<file path="src/rtl/err_detect_responder.sv">
// Timing-error detector answering the controller's sample handshake on dual-rail err0/err1.
// Optional inject port for forced errors is enabled by defining ERR_INJECT_EN.
module err_detect_responder #(
    parameter int DATA_W      = 8,
    parameter int SYNC_STAGES = 2,
    parameter int CNT_W       = 4
) (
    input  logic              clk,
    input  logic              rst,
    input  logic [DATA_W-1:0] data_in,
    input  logic              latch,
    input  logic              sample,
`ifdef ERR_INJECT_EN
    input  logic              inject,
`endif
    output logic              err0,
    output logic              err1,
    output logic [DATA_W-1:0] q_out,
    output logic [CNT_W-1:0]  err_cnt,
    output logic              proto_err
);

    typedef enum logic [2:0] {
        IDLE = 3'd0,
        CAPT = 3'd1,
        EVAL = 3'd2,
        RESP = 3'd3,
        RTZ  = 3'd4
    } state_t;

    state_t                   state_q, state_d;
    logic [SYNC_STAGES-1:0]   latch_sync_q, sample_sync_q;
    logic                     latch_dly_q, sample_dly_q;
    logic [DATA_W-1:0]        q_q, q_d, shadow_q, shadow_d;
    logic [CNT_W-1:0]         cnt_q, cnt_d;
    logic                     err0_q, err0_d, err1_q, err1_d;
    logic                     proto_q, proto_d, force_q, force_d;
    logic                     latch_s, sample_s, latch_rise_s, sample_rise_s, sample_fall_s;
    logic                     inject_s, mismatch_s;

`ifdef ERR_INJECT_EN
    assign inject_s = inject;
`else
    assign inject_s = 1'b0;
`endif

    assign latch_s       = latch_sync_q[SYNC_STAGES-1];
    assign sample_s      = sample_sync_q[SYNC_STAGES-1];
    assign latch_rise_s  = latch_s & ~latch_dly_q;
    assign sample_rise_s = sample_s & ~sample_dly_q;
    assign sample_fall_s = ~sample_s & sample_dly_q;
    assign mismatch_s    = (shadow_q != q_q) | force_q | inject_s;

    // Input synchronizers and previous-cycle copies for edge detection
    always_ff @(posedge clk or posedge rst) begin
        if (rst) begin
            latch_sync_q  <= {SYNC_STAGES{1'b0}};
            sample_sync_q <= {SYNC_STAGES{1'b0}};
            latch_dly_q   <= 1'b0;
            sample_dly_q  <= 1'b0;
        end else begin
            latch_sync_q  <= {latch_sync_q[SYNC_STAGES-2:0], latch};
            sample_sync_q <= {sample_sync_q[SYNC_STAGES-2:0], sample};
            latch_dly_q   <= latch_s;
            sample_dly_q  <= sample_s;
        end
    end

    // State, datapath and response registers
    always_ff @(posedge clk or posedge rst) begin
        if (rst) begin
            state_q  <= IDLE;
            q_q      <= {DATA_W{1'b0}};
            shadow_q <= {DATA_W{1'b0}};
            cnt_q    <= {CNT_W{1'b0}};
            err0_q   <= 1'b0;
            err1_q   <= 1'b0;
            proto_q  <= 1'b0;
            force_q  <= 1'b0;
        end else begin
            state_q  <= state_d;
            q_q      <= q_d;
            shadow_q <= shadow_d;
            cnt_q    <= cnt_d;
            err0_q   <= err0_d;
            err1_q   <= err1_d;
            proto_q  <= proto_d;
            force_q  <= force_d;
        end
    end

    // Handshake FSM next-state and register updates
    always_comb begin
        state_d  = state_q;
        q_d      = q_q;
        shadow_d = shadow_q;
        cnt_d    = cnt_q;
        err0_d   = err0_q;
        err1_d   = err1_q;
        proto_d  = proto_q;
        force_d  = force_q;
        case (state_q)
            IDLE: begin
                if (latch_rise_s) begin
                    q_d = data_in;
                    if (sample_rise_s) begin
                        shadow_d = data_in;
                        force_d  = 1'b0;
                        state_d  = EVAL;
                    end else begin
                        state_d  = CAPT;
                    end
                end else if (sample_rise_s) begin
                    // sample with nothing captured: protocol violation, always answered as an error
                    shadow_d = data_in;
                    proto_d  = 1'b1;
                    force_d  = 1'b1;
                    state_d  = EVAL;
                end else begin
                    state_d  = IDLE;
                end
            end
            CAPT: begin
                if (latch_rise_s) begin
                    q_d = data_in;
                end else begin
                    q_d = q_q;
                end
                if (sample_rise_s) begin
                    shadow_d = data_in;
                    force_d  = 1'b0;
                    state_d  = EVAL;
                end else begin
                    state_d  = CAPT;
                end
            end
            EVAL: begin
                force_d = 1'b0;
                if (!sample_s) begin
                    state_d = IDLE;
                end else if (mismatch_s) begin
                    err1_d  = 1'b1;
                    q_d     = shadow_q;
                    cnt_d   = (cnt_q == {CNT_W{1'b1}}) ? cnt_q : cnt_q + {{(CNT_W-1){1'b0}}, 1'b1};
                    state_d = RESP;
                end else begin
                    err0_d  = 1'b1;
                    state_d = RESP;
                end
            end
            RESP: begin
                if (sample_fall_s) begin
                    err0_d  = 1'b0;
                    err1_d  = 1'b0;
                    state_d = RTZ;
                end else begin
                    state_d = RESP;
                end
            end
            RTZ: begin
                if (latch_rise_s) begin
                    q_d     = data_in;
                    state_d = CAPT;
                end else begin
                    state_d = IDLE;
                end
            end
            default: begin
                err0_d  = 1'b0;
                err1_d  = 1'b0;
                force_d = 1'b0;
                state_d = IDLE;
            end
        endcase
    end

    assign err0      = err0_q;
    assign err1      = err1_q;
    assign q_out     = q_q;
    assign err_cnt   = cnt_q;
    assign proto_err = proto_q;

endmodule

</file>
<file path="config.mk">
export PLATFORM = ihp-sg13g2
export DESIGN_NAME = err_detect_responder
export DESIGN_NICKNAME = d
export VERILOG_FILES = /design/src/rtl/err_detect_responder.sv
export SDC_FILE = /design/constraint.sdc
export NUM_CORES = 1
export LEC_CHECK = 0
export BUFFER_PORTS_ARGS = -buffer_cell sg13g2_buf_2
export CAP_MARGIN = 15
export CELL_PAD_IN_SITES_DETAIL_PLACEMENT = 0
export CELL_PAD_IN_SITES_GLOBAL_PLACEMENT = 1
export CORE_ASPECT_RATIO = 1.5
export CORE_MARGIN = 25
export CORE_UTILIZATION = 45
export DETAILED_ROUTE_END_ITERATION = 10
export PLACE_DENSITY = 0.88
export SLEW_MARGIN = 0
export SYNTH_ARGS = -nofsm -noshare
export SYNTH_HDL_FRONTEND = slang
export SYNTH_SLANG_ARGS = --single-unit
</file>
<file path="constraint.sdc">
create_clock -name clk -period 1.6 [get_ports clk]
set_clock_uncertainty 0.1 [all_clocks]
set_input_delay 0.16 -clock clk [delete_from_list [all_inputs] [get_ports clk]]
set_output_delay 0.16 -clock clk [all_outputs]
set_load 0.01 [all_outputs]
</file>
==> metrics.md, run 1 <==
| Metric | Value |
|---|---|
| Fin cells | 197 |
| Routed wire length | 5180 um |
| CTS root buffer | buf_4 |
| Core Rows | 25 |
| Leak | 185.9 nW |
| Switch Pwr | 0.0006229 W |
| Diode count | 0 |
| Setup Fix Bufs, Post-CTS | 0 |
| Syn Inst Count | 146 |
| Setup crit start kind | flop |
| CTS max path bufs | 2 |
| Synthesized cell area | 2807 um2 |
| Reg power frac | 0.617 |
| Setup CP Type | reg -> reg |
| Vias | 1,254 |
| Hold path start | data_in[1] |
| Tightest Pin Transition | 0.3711 ns |
| Slew headroom | 0.8520 |
| R2R Setup Slk | 0.26 ns |
| WP data arrival | 1.33 ns |
| Count leader, synth | dfrbpq_1 |
| Crit Path Max Fanout | 8 |
| Gate power share | 0.218 |
| CTS Buf Count | 9 |
| Buffers and inverters on the worst path | 1 |
| Well-Tap Cells | 0 |
| Via-to-Cell Ratio | 6.365 |
| Wire length on Metal2 | 2919 um |
| Switching share of power | 0.2445 |
| Post-DP HPWL | 3963 um |
| GPL Wtd Cong | 0.4669 |
| Crit path capture type | flop |
| CP max stage delay | 0.23 ns |
| FMAX | 743.7 MHz |
| CP required | 1.58 ns |
| Initial Util | 0.4653 |
| CP top delay family | simple AND/OR/NAND/NOR gates |
| Pre-CTS WS | 0.2710 ns |
| Syn. warnings | 1 |
| FF-to-FF path depth | 6 |
| Max Cap Viol | 0 |
| RR Startpoint | q_out[7] |
| Initial antenna violation count | 0 |
| Placed Instances | 179 |
| Syn nets | 158 |
| Setup ws final | 0.2553 ns |
| Seq cells post-synth | 33 |
| Pins Over Slew Limit | 0 |
| Fin crit period | 1.345 ns |
| Hold path cells | 2 |
| Reg-to-reg endpoint | q_out[7] |
| DRT antenna net count | 0 |
| H-tree depth | 3 |
| Unrepaired setup endpoints after global routing | false |
| GRT Total Usage | 0.04580 |
| Final core occ | 0.5441 |
| Metal4 wire length | 162 um |
| Pre-antenna DRT Iters | 4 |
| Post-synth top cells | dfrbpq_1, nand3_1, nand4_1, nand2_1, mux2_1 |
| Pwr Density | 776.1 nW/um2 |
| Netlist cell types | 24 |
| Clock group share of total power | 0.164 |
| Max-fanout violation count | 0 |
| P&R area growth vs syn | 16.94% |
| Routed len/inst | 26.29 um |
| Metal3 routed WL | 2098 um |
| Dominant synthesized flop cell | dfrbpq_1 |
| Height of the die | 146.7 um |
| Post-synth top area cell | dfrbpq_1 |
| Clock slew at reported path FFs | 0.04 ns |
| Slowest stage cell, crit path | dfrbpq_1 |
| Hold crit path type | in -> reg |
| Die width | 114.5 um |
| Int Pwr | 0.001924 W |
| Nets | 204 |
| # DRC | 0 |
| Crit-path most repeated cell | nand4_1 |
| Period Utilization, post-route | 0.8404 |
| Crit-path cells | xnor2_1 -> nand4_1 -> nand3b_1 -> buf_1 -> nand3_1 -> nand4_1 |
| Setup TNS | 0 ns |
| Final setup fails | 0 |
| Top cell type's share of synthesized area | 0.5760 |
| Overall Power | 0.002547 W |
| CTS tree | done |
| Initial drt markers | 114 |
| Hold Path End | shadow_q[1] |
| First-pass GRT wire length | 8143 um |
| Clock latency on the worst-skew pair | 0.22 ns |
| Core Area | 6033 um2 |
| Die area | 16,800 um2 |
| Pin count of the biggest net entering global routing | 9 |
| Gr ovfl total | 0 |
| I/O Pins | 27 |
| Cells taking the most area after synthesis | dfrbpq_1, mux2_1, nand4_1 |
| Status | complete, no violations |
| Port Buffers | 26 |
| Hold Violations, Final | 0 |
| Syn avg cell area | 19.23 um2 |
| Vias in the first global route | 1,246 |
| VDD IR max | 7.354 mV |
| Sequential area share after synthesis | 0.5760 |
| Fraction of layout cells with a size suffix above 1 | 0.1980 |
| CTS Sinks | 33 |
[worst max-delay path by stage]
stage / to / cells after the start / from
after floorplan: err_cnt[1] / 6 / q_out[1]
after global placement: q_out[0] / 6 / q_out[3]
after detailed placement: q_out[2] / 6 / q_out[7]
after CTS: q_out[2] / 6 / q_out[7]
after global routing: q_out[6] / 6 / q_out[7]
final: q_out[7] / 6 / q_out[7]
[timing repair]
| item | in CTS | in global routing |
|---|---|---|
| gates resized for setup | 0 | 0 |
| endpoints found under the hold margin | 2 | 0 |
| hold buffers | 2 | 0 |
[metal layers]
| layer | vias up | part of all wire | GRT usage |
|---|---|---|---|
| Metal1 | 643 | - | - |
| Metal3 | 38 | 0.41 | 0.06693 |
| Metal2 | 573 | 0.56 | 0.1206 |
| Metal4 | 0 | 0.031 | 0.001109 |
| Metal5 | - | 0 | 0 |
[power groups by stage]
stage	combinational (W)	clock [W]	sequential, W
3_5_place_dp	0.000558	0	0.00159
5_1_grt	0.000614	0.000460	0.00160
2_1_floorplan	0.000321	0	0.00158
4_1_cts	0.000565	0.000428	0.00157
6_report	0.000556	0.000419	0.00157
3_3_place_gp	0.000550	0	0.00157
[cell families (layout without fill, tap and decap cells)]
kind of cell,count (synthesis),after routing,synth area share
buffers and inverters,10,61,0.02909
DFF,33,33,0.5760
AOI/OAI and AO/OA,10,10,0.03554
muxes,11,11,0.07111
xor gates and xnor gates,8,8,0.04137
and+or+nand+nor,74,74,0.2469
[cell usage in the layout (no fill, tap or decap)]
cell type and instances:
nand4_1 18, or3_1 1, nand2b_1 5, nor2_2 1, mux2_1 11, inv_1 11, buf_2 28, xnor2_1 4
buf_1 11, nor2b_1 2, a22oi_1 1, a21oi_1 2, nand2_1 14, o21ai_1 5, nor2_1 5, a21o_1 2
and2_1 2, dlygate4sd3_1 2, nand3b_1 3, or2_1 4, buf_4 9, nor3_2 1, xor2_1 4, nand3_1 18
dfrbpq_1 33
[through the flow]
step           hold WS, ns  area (um2)
2_1_floorplan      0.08358        2807
5_1_grt            0.01380        3282
3_3_place_gp       0.08423        3081
3_5_place_dp       0.08422        3081
4_1_cts            0.02522        3282
6_report           0.03395        3282
[worst reg2reg max path, stage delays in order, from the launching register on]
cell	delay (ns)
dfrbpq_1	0.23
xnor2_1	0.12
nand4_1	0.15
nand3b_1	0.21
buf_1	0.20
nand3_1	0.08
nand4_1	0.11
[sequential cells by signal, indices dropped and copies added, names as in the netlist]
name	cells
q_out	8
shadow_q	8
err_cnt	4
state_q	3
latch_sync_q	2
sample_sync_q	2
err0	1
err1	1
force_q	1
latch_dly_q	1
proto_err	1
sample_dly_q	1
[layout make-up]
class	instances	area (um2)
clock buffers	9	130.6
clock inverters	7	38.10
fillers	346	2751
inverters	4	21.77
multi-input cells	103	1109
flip-flops and latches	33	1617
repair buffers	41	366.5
(Power assumes the default switching activity.)
==> run 2: changes to the inputs <==
ABC_AREA = 1   (was default)
CORE_UTILIZATION = 40   (was 45)
PLACE_DENSITY = 0.85   (was 0.88)
clock period = 1.2 ns   (was 1.6 ns; I/O delays follow)
==> metrics.md, run 2 <==
| Metric | Value |
|---|---|
| Status | complete, no violations |
| Netlist cell types | 24 (unchanged) |
| Syn Inst Count | 186 (+27%) |
| Diode count | 0 (unchanged) |
| Crit path capture type | flop |
| Clock latency on the worst-skew pair | 0.22 ns (about the same) |
| Period Utilization, post-route | 0.9336 (+0.09314) |
| CTS tree | done |
| Setup CP Type | reg -> reg |
| Syn avg cell area | 15.55 um2 (-19%) |
| DRT antenna net count | 0 (unchanged) |
| Vias in the first global route | 1,370 (+10%) |
| Die area | 18,410 um2 (+9.6%) |
| Initial Util | 0.4128 (-0.05242) |
| R2R Setup Slk | 0.08 ns (-0.18 ns) |
| Syn nets | 198 (+25%) |
| Fin crit period | 1.120 ns (-0.2244 ns) |
| Routed len/inst | 20.75 um (-21%) |
| Sequential area share after synthesis | 0.5590 (-0.01698) |
| Hold crit path type | reg -> reg |
| Via-to-Cell Ratio | 5.380 (-15%) |
| Syn. warnings | 1 (unchanged) |
| Height of the die | 154.1 um (+5.1%) |
| Max Cap Viol | 0 (unchanged) |
| Worst setup path endpoint | q_out[7] |
| # DRC | 0 (unchanged) |
| Overall Power | 0.003963 W (+56%) |
| Seq cells post-synth | 33 (unchanged) |
| Pin count of the biggest net entering global routing | 9 (unchanged) |
| CTS Sinks | 33 (unchanged) |
| Max-fanout violation count | 0 (unchanged) |
| WP data arrival | 1.13 ns (-0.20 ns) |
| Setup ws final | 0.07971 ns (-0.1756 ns) |
| Pins Over Slew Limit | 0 (unchanged) |
| H-tree depth | 3 (unchanged) |
| CP required | 1.21 ns (-0.37 ns) |
| Top cell type's share of synthesized area | 0.5590 (-0.01698) |
| Cells taking the most area after synthesis | dfrbpq_1, nand2_1, nor2_1 |
| Most common cell after layout, fill and taps aside | nand2_1 |
| Pre-antenna DRT Iters | 4 (unchanged) |
| Port Buffers | 26 (unchanged) |
| RR Startpoint | shadow_q[0] |
| Pwr Density | 1096 nW/um2 (+41%) |
| Gr ovfl total | 0 (unchanged) |
| I/O Pins | 27 (unchanged) |
| Most frequent cells in the layout | nand2_1, buf_2, dfrbpq_1, inv_1, nor2_1 |
| Placed inst area | 3259 um2 (+5.8%) |
| Clock slew at reported path FFs | 0.04 ns (about the same) |
| Vias | 1,372 (+9.4%) |
| Core Area | 7005 um2 (+16%) |
| Post-synth top cells | nand2_1, dfrbpq_1, inv_1, nor2_1, nand3_1 |
| Die width | 119.4 um (+4.3%) |
| Synthesized cell area | 2892 um2 (+3.0%) |
| Reg-to-reg endpoint | q_out[7] |
| Fin cells | 255 (+29%) |
| P&R area growth vs syn | 25.03% |
| Fraction of layout cells with a size suffix above 1 | 0.2157 (+0.01772) |
| Initial drt markers | 151 (+32%) |
| Leak | 226.8 nW (+22%) |
| Core Rows | 27 (+8.0%) |
| Hold Violations, Final | 0 (unchanged) |
| FF-to-FF path depth | 10 (+4) |
| Post-synth top area cell | dfrbpq_1 |
| VDD IR max | 12.72 mV (+73%) |
| CTS Buf Count | 9 (unchanged) |
| Dominant synthesized flop cell | dfrbpq_1 |
| Tightest Pin Transition | 0.2201 ns (-0.1510 ns) |
| FMAX | 892.6 MHz (+20%) |
| Placed Instances | 227 (+27%) |
| Worst setup path start | shadow_q[0] |
| CTS root buffer | buf_4 |
| Setup crit start kind | flop |
| GRT Total Usage | 0.04338 (-0.002419) |
| Routed wire length | 5290 um (+2.1%) |
| Finished Cell Area | 3616 um2 (+10%) |
| Crit Path Max Fanout | 8 (unchanged) |
| Slew headroom | 0.9122 (+0.06023) |
| Well-Tap Cells | 0 (unchanged) |
| First-pass GRT wire length | 8488 um (+4.2%) |
| CTS max path bufs | 2 (unchanged) |
| Pre-CTS WS | 0.05724 ns (-0.2138 ns) |
| Nets | 262 (+28%) |
| Count leader, synth | nand2_1 |
| Post-DP HPWL | 4053 um (+2.3%) |
| GPL Wtd Cong | 0.4774 (+2.2%) |
| Final setup fails | 0 (unchanged) |
| Initial antenna violation count | 0 (unchanged) |
run 2: worst min-delay path by stage:
| stage | from | end | slack (ns) | cells past startpoint |
|---|---|---|---|---|
| floorplan | latch | latch_sync_q[0] | 0.05 | 0 |
| global placement | latch_sync_q[0] | latch_sync_q[1] | 0.08 | 0 |
| detailed placement | sample_sync_q[0] | sample_sync_q[1] | 0.09 | 0 |
| CTS | sample_sync_q[0] | sample_sync_q[1] | 0.1 | 0 |
| global route | sample_sync_q[0] | sample_sync_q[1] | 0.10 | 0 |
| finish | sample_sync_q[0] | sample_sync_q[1] | 0.09 | 0 |
run 2: cells by family after synthesis:
logic type	after synthesis	synth area share
DFF	33	0.5590
xor gates and xnor gates	5	0.02509
AOI/OAI and AO/OA	26	0.08343
buffers and inverters	27	0.06336
and+or+nand+nor	95	0.2691
run 2: where the power goes:
part	total, W	internal, W	switching [W]
sequential	0.00223	0.00202	0.000207
clock	0.000566	0.000292	0.000274
combinational	0.00117	0.000543	0.000622
run 2: timing repair:
item / in CTS / in global routing
endpoints found under the hold margin: 10 / 0
setup buffers: 0 / 2
resized for setup: 0 / 5
endpoints found under the setup margin: 0 / 11
hold buffers: 10 / 0
run 2: critical path, cell delays in order, from the launching register on:
cell and delay [ns]:
dfrbpq_1 0.21, inv_1 0.04, nand2_1 0.03, nand2b_1 0.06, nor2_1 0.07, nor2b_2 0.13, nand2_2 0.07, nand2_2 0.06
nand2_2 0.13, nand2_1 0.07, nand2_1 0.05
run 2: layout make-up:
type,count,area (um2)
flip-flops and latches,33,1620
repair buffers,57,598.8
clock buffers,9,130.6
multi-input cells,126,1098
inverters,23,130.6
fillers,433,3389
clock inverters,7,38.10
run 2: per-layer routing:
metal,up-vias,wire length (um),share of wire,global-route usage
Metal2,597,3129,0.59,0.1281
Metal5,-,0,0,0
Metal4,0,186,0.035,0
Metal3,19,1974,0.37,0.05398
Metal1,756,-,-,-
run 2: stage by stage:
step           hold WS, ns  utilization  setup TNS, ns
6_report           0.09479       0.5162              0
5_1_grt             0.1046       0.5162      -0.004730
4_1_cts            0.09849       0.5126              0
3_5_place_dp       0.08858       0.4652              0
3_3_place_gp       0.08479       0.4652              0
2_1_floorplan      0.05223            -              0
==> run 3: changes to the inputs <==
CELL_PAD_IN_SITES_DETAIL_PLACEMENT = 1   (was 0)
CELL_PAD_IN_SITES_GLOBAL_PLACEMENT = 2   (was 1)
CORE_UTILIZATION = 33   (was 40)
==> metrics.md, run 3 (synthesized netlist as in run 2, its figures left out) <==
| Metric | Value |
|---|---|
| Max Cap Viol | 0 (unchanged) |
| Unrepaired setup endpoints after global routing | true |
| Fin crit period | 1.143 ns (+0.02260 ns) |
| Pre-antenna DRT Iters | 5 (+1) |
| Setup CP Type | reg -> reg |
| Initial drt markers | 66 (-56%) |
| Clock slew at reported path FFs | 0.04 ns (about the same) |
| Hold Path End | sample_sync_q[1] |
| Crit Path Max Fanout | 8 (unchanged) |
| Port Buffers | 26 (unchanged) |
| GRT Total Usage | 0.04168 (-0.001707) |
| CTS max path bufs | 2 (unchanged) |
| First-pass GRT wire length | 9237 um (+8.8%) |
| Placed Instances | 230 (+1.3%) |
| Clock latency on the worst-skew pair | 0.23 ns (about the same) |
| Nets | 268 (+2.3%) |
| FMAX | 875.0 MHz (-2.0%) |
| R2R Setup Slk | 0.06 ns (-0.02 ns) |
| Overall Power | 0.004067 W (+2.6%) |
| Post-DP HPWL | 4516 um (+11%) |
| Setup ws final | 0.05711 ns (-0.02260 ns) |
| Setup crit start kind | flop |
| Period Utilization, post-route | 0.9524 (+0.01883) |
| Slew headroom | 0.9104 (-0.001774) |
| Status | complete, no violations |
| Final setup fails | 0 (unchanged) |
| FF-to-FF path depth | 8 (-2) |
| Pin count of the biggest net entering global routing | 9 (unchanged) |
| CTS tree | done |
| Max-fanout violation count | 0 (unchanged) |
| Crit path capture type | flop |
| Die area | 20,820 um2 (+13%) |
| Pwr Density | 1098 nW/um2 (+0.22%) |
| Hold path cells | 0 (unchanged) |
| Crit-path most repeated cell | nand2_2 |
| Die width | 126.4 um (+5.9%) |
| Hold path start | sample_sync_q[0] |
| GPL Wtd Cong | 0.4892 (+2.5%) |
| Core Rows | 29 (+7.4%) |
| Via-to-Cell Ratio | 5.272 (-2.0%) |
| H-tree depth | 3 (unchanged) |
| CP required | 1.21 ns (about the same) |
| P&R area growth vs syn | 28.04% |
| Routed wire length | 5771 um (+9.1%) |
| Initial antenna violation count | 0 (unchanged) |
| Well-Tap Cells | 0 (unchanged) |
| Gr ovfl total | 0 (unchanged) |
| Diode count | 0 (unchanged) |
| Setup TNS | 0 ns (unchanged) |
| CTS root buffer | buf_4 |
| # DRC | 0 (unchanged) |
| RR Startpoint | shadow_q[3] |
| Vias | 1,376 (+0.29%) |
| CP top delay family | simple AND/OR/NAND/NOR gates |
| Initial Util | 0.3479 (-0.06496) |
| Leak | 280.5 nW (+24%) |
| DRT antenna net count | 0 (unchanged) |
| Hold slack | 0.09575 ns (+0.0009609 ns) |
| Fraction of layout cells with a size suffix above 1 | 0.2490 (+0.03336) |
| WP data arrival | 1.15 ns (+0.02 ns) |
| Crit-path cells | xnor2_1 -> nand3_1 -> nor2b_2 -> nand2_2 -> nand2_2 -> nand2_2 -> nand2_1 -> nand2_1 |
| Routed len/inst | 22.11 um (+6.6%) |
| Slowest stage cell, crit path | dfrbpq_2 |
| I/O Pins | 27 (unchanged) |
| CTS Sinks | 33 (unchanged) |
| Vias in the first global route | 1,494 (+9.1%) |
| Pre-CTS WS | 0.01545 ns (-0.04179 ns) |
| Hold crit path type | reg -> reg |
| CTS Buf Count | 9 (unchanged) |
| Hold Violations, Final | 0 (unchanged) |
| Fin cells | 261 (+2.4%) |
| Core Area | 8314 um2 (+19%) |
| Tightest Pin Transition | 0.2246 ns (+0.004449 ns) |
| Reg-to-reg endpoint | q_out[5] |
| VDD IR max | 6.585 mV (-48%) |
| Buffers and inverters on the worst path | 0 (-1) |
| Pins Over Slew Limit | 0 (unchanged) |
| Height of the die | 164.7 um (+6.8%) |
| Most frequent cells in the layout | nand2_1, buf_2, inv_1, dfrbpq_1 |
| CP max stage delay | 0.20 ns (about the same) |
| Most common cell after layout, fill and taps aside | nand2_1 |
-- run 3: worst max-delay path by stage --
stage                startpoint        to  slack, ns  cells past startpoint
global route        shadow_q[3]  q_out[1]      -0.02                      8
finish              shadow_q[3]  q_out[5]       0.06                      8
global placement       q_out[0]  q_out[3]       0.03                      8
detailed placement     q_out[0]  q_out[3]       0.02                      8
CTS                    q_out[4]  q_out[3]      0.002                     10
floorplan            state_q[1]  q_out[0]        0.1                      8
-- run 3: layer usage --
metal,track usage,up-vias,wire [um],part of all wire
Metal3,0.05364,19,2147,0.37
Metal2,0.1215,591,3555,0.62
Metal4,0,0,68,0.012
Metal5,0,-,0,0
Metal1,-,766,-,-
-- run 3: timing repair --
action,in CTS,in global routing
endpoints found under the setup margin,1,12
gates cloned,0,0
endpoints found under the hold margin,9,1
hold buffers,9,1
pin swaps,0,4
gates resized for setup,1,16
setup buffers,0,5
-- run 3: final cells by class --
type / instances / area [um2]
sequential: 33 / 1629
timing repair buffer: 63 / 660.4
inverter: 23 / 130.6
clock buffer: 9 / 130.6
multi-input combinational: 126 / 1114
clock inverter: 7 / 38.10
fill: 611 / 4610
-- run 3: report_power, final --
part	switching, W	internal, W
combinational	0.000666	0.000593
sequential	0.000202	0.00204
clock	0.000276	0.000292
total	0.00114	0.00292
-- run 3: through the flow --
step,area (um2),util
floorplan,2892,-
global placement,3290,0.3957
detailed placement,3290,0.3957
CTS,3609,0.4341
global route,3703,0.4454
finish,3703,0.4454
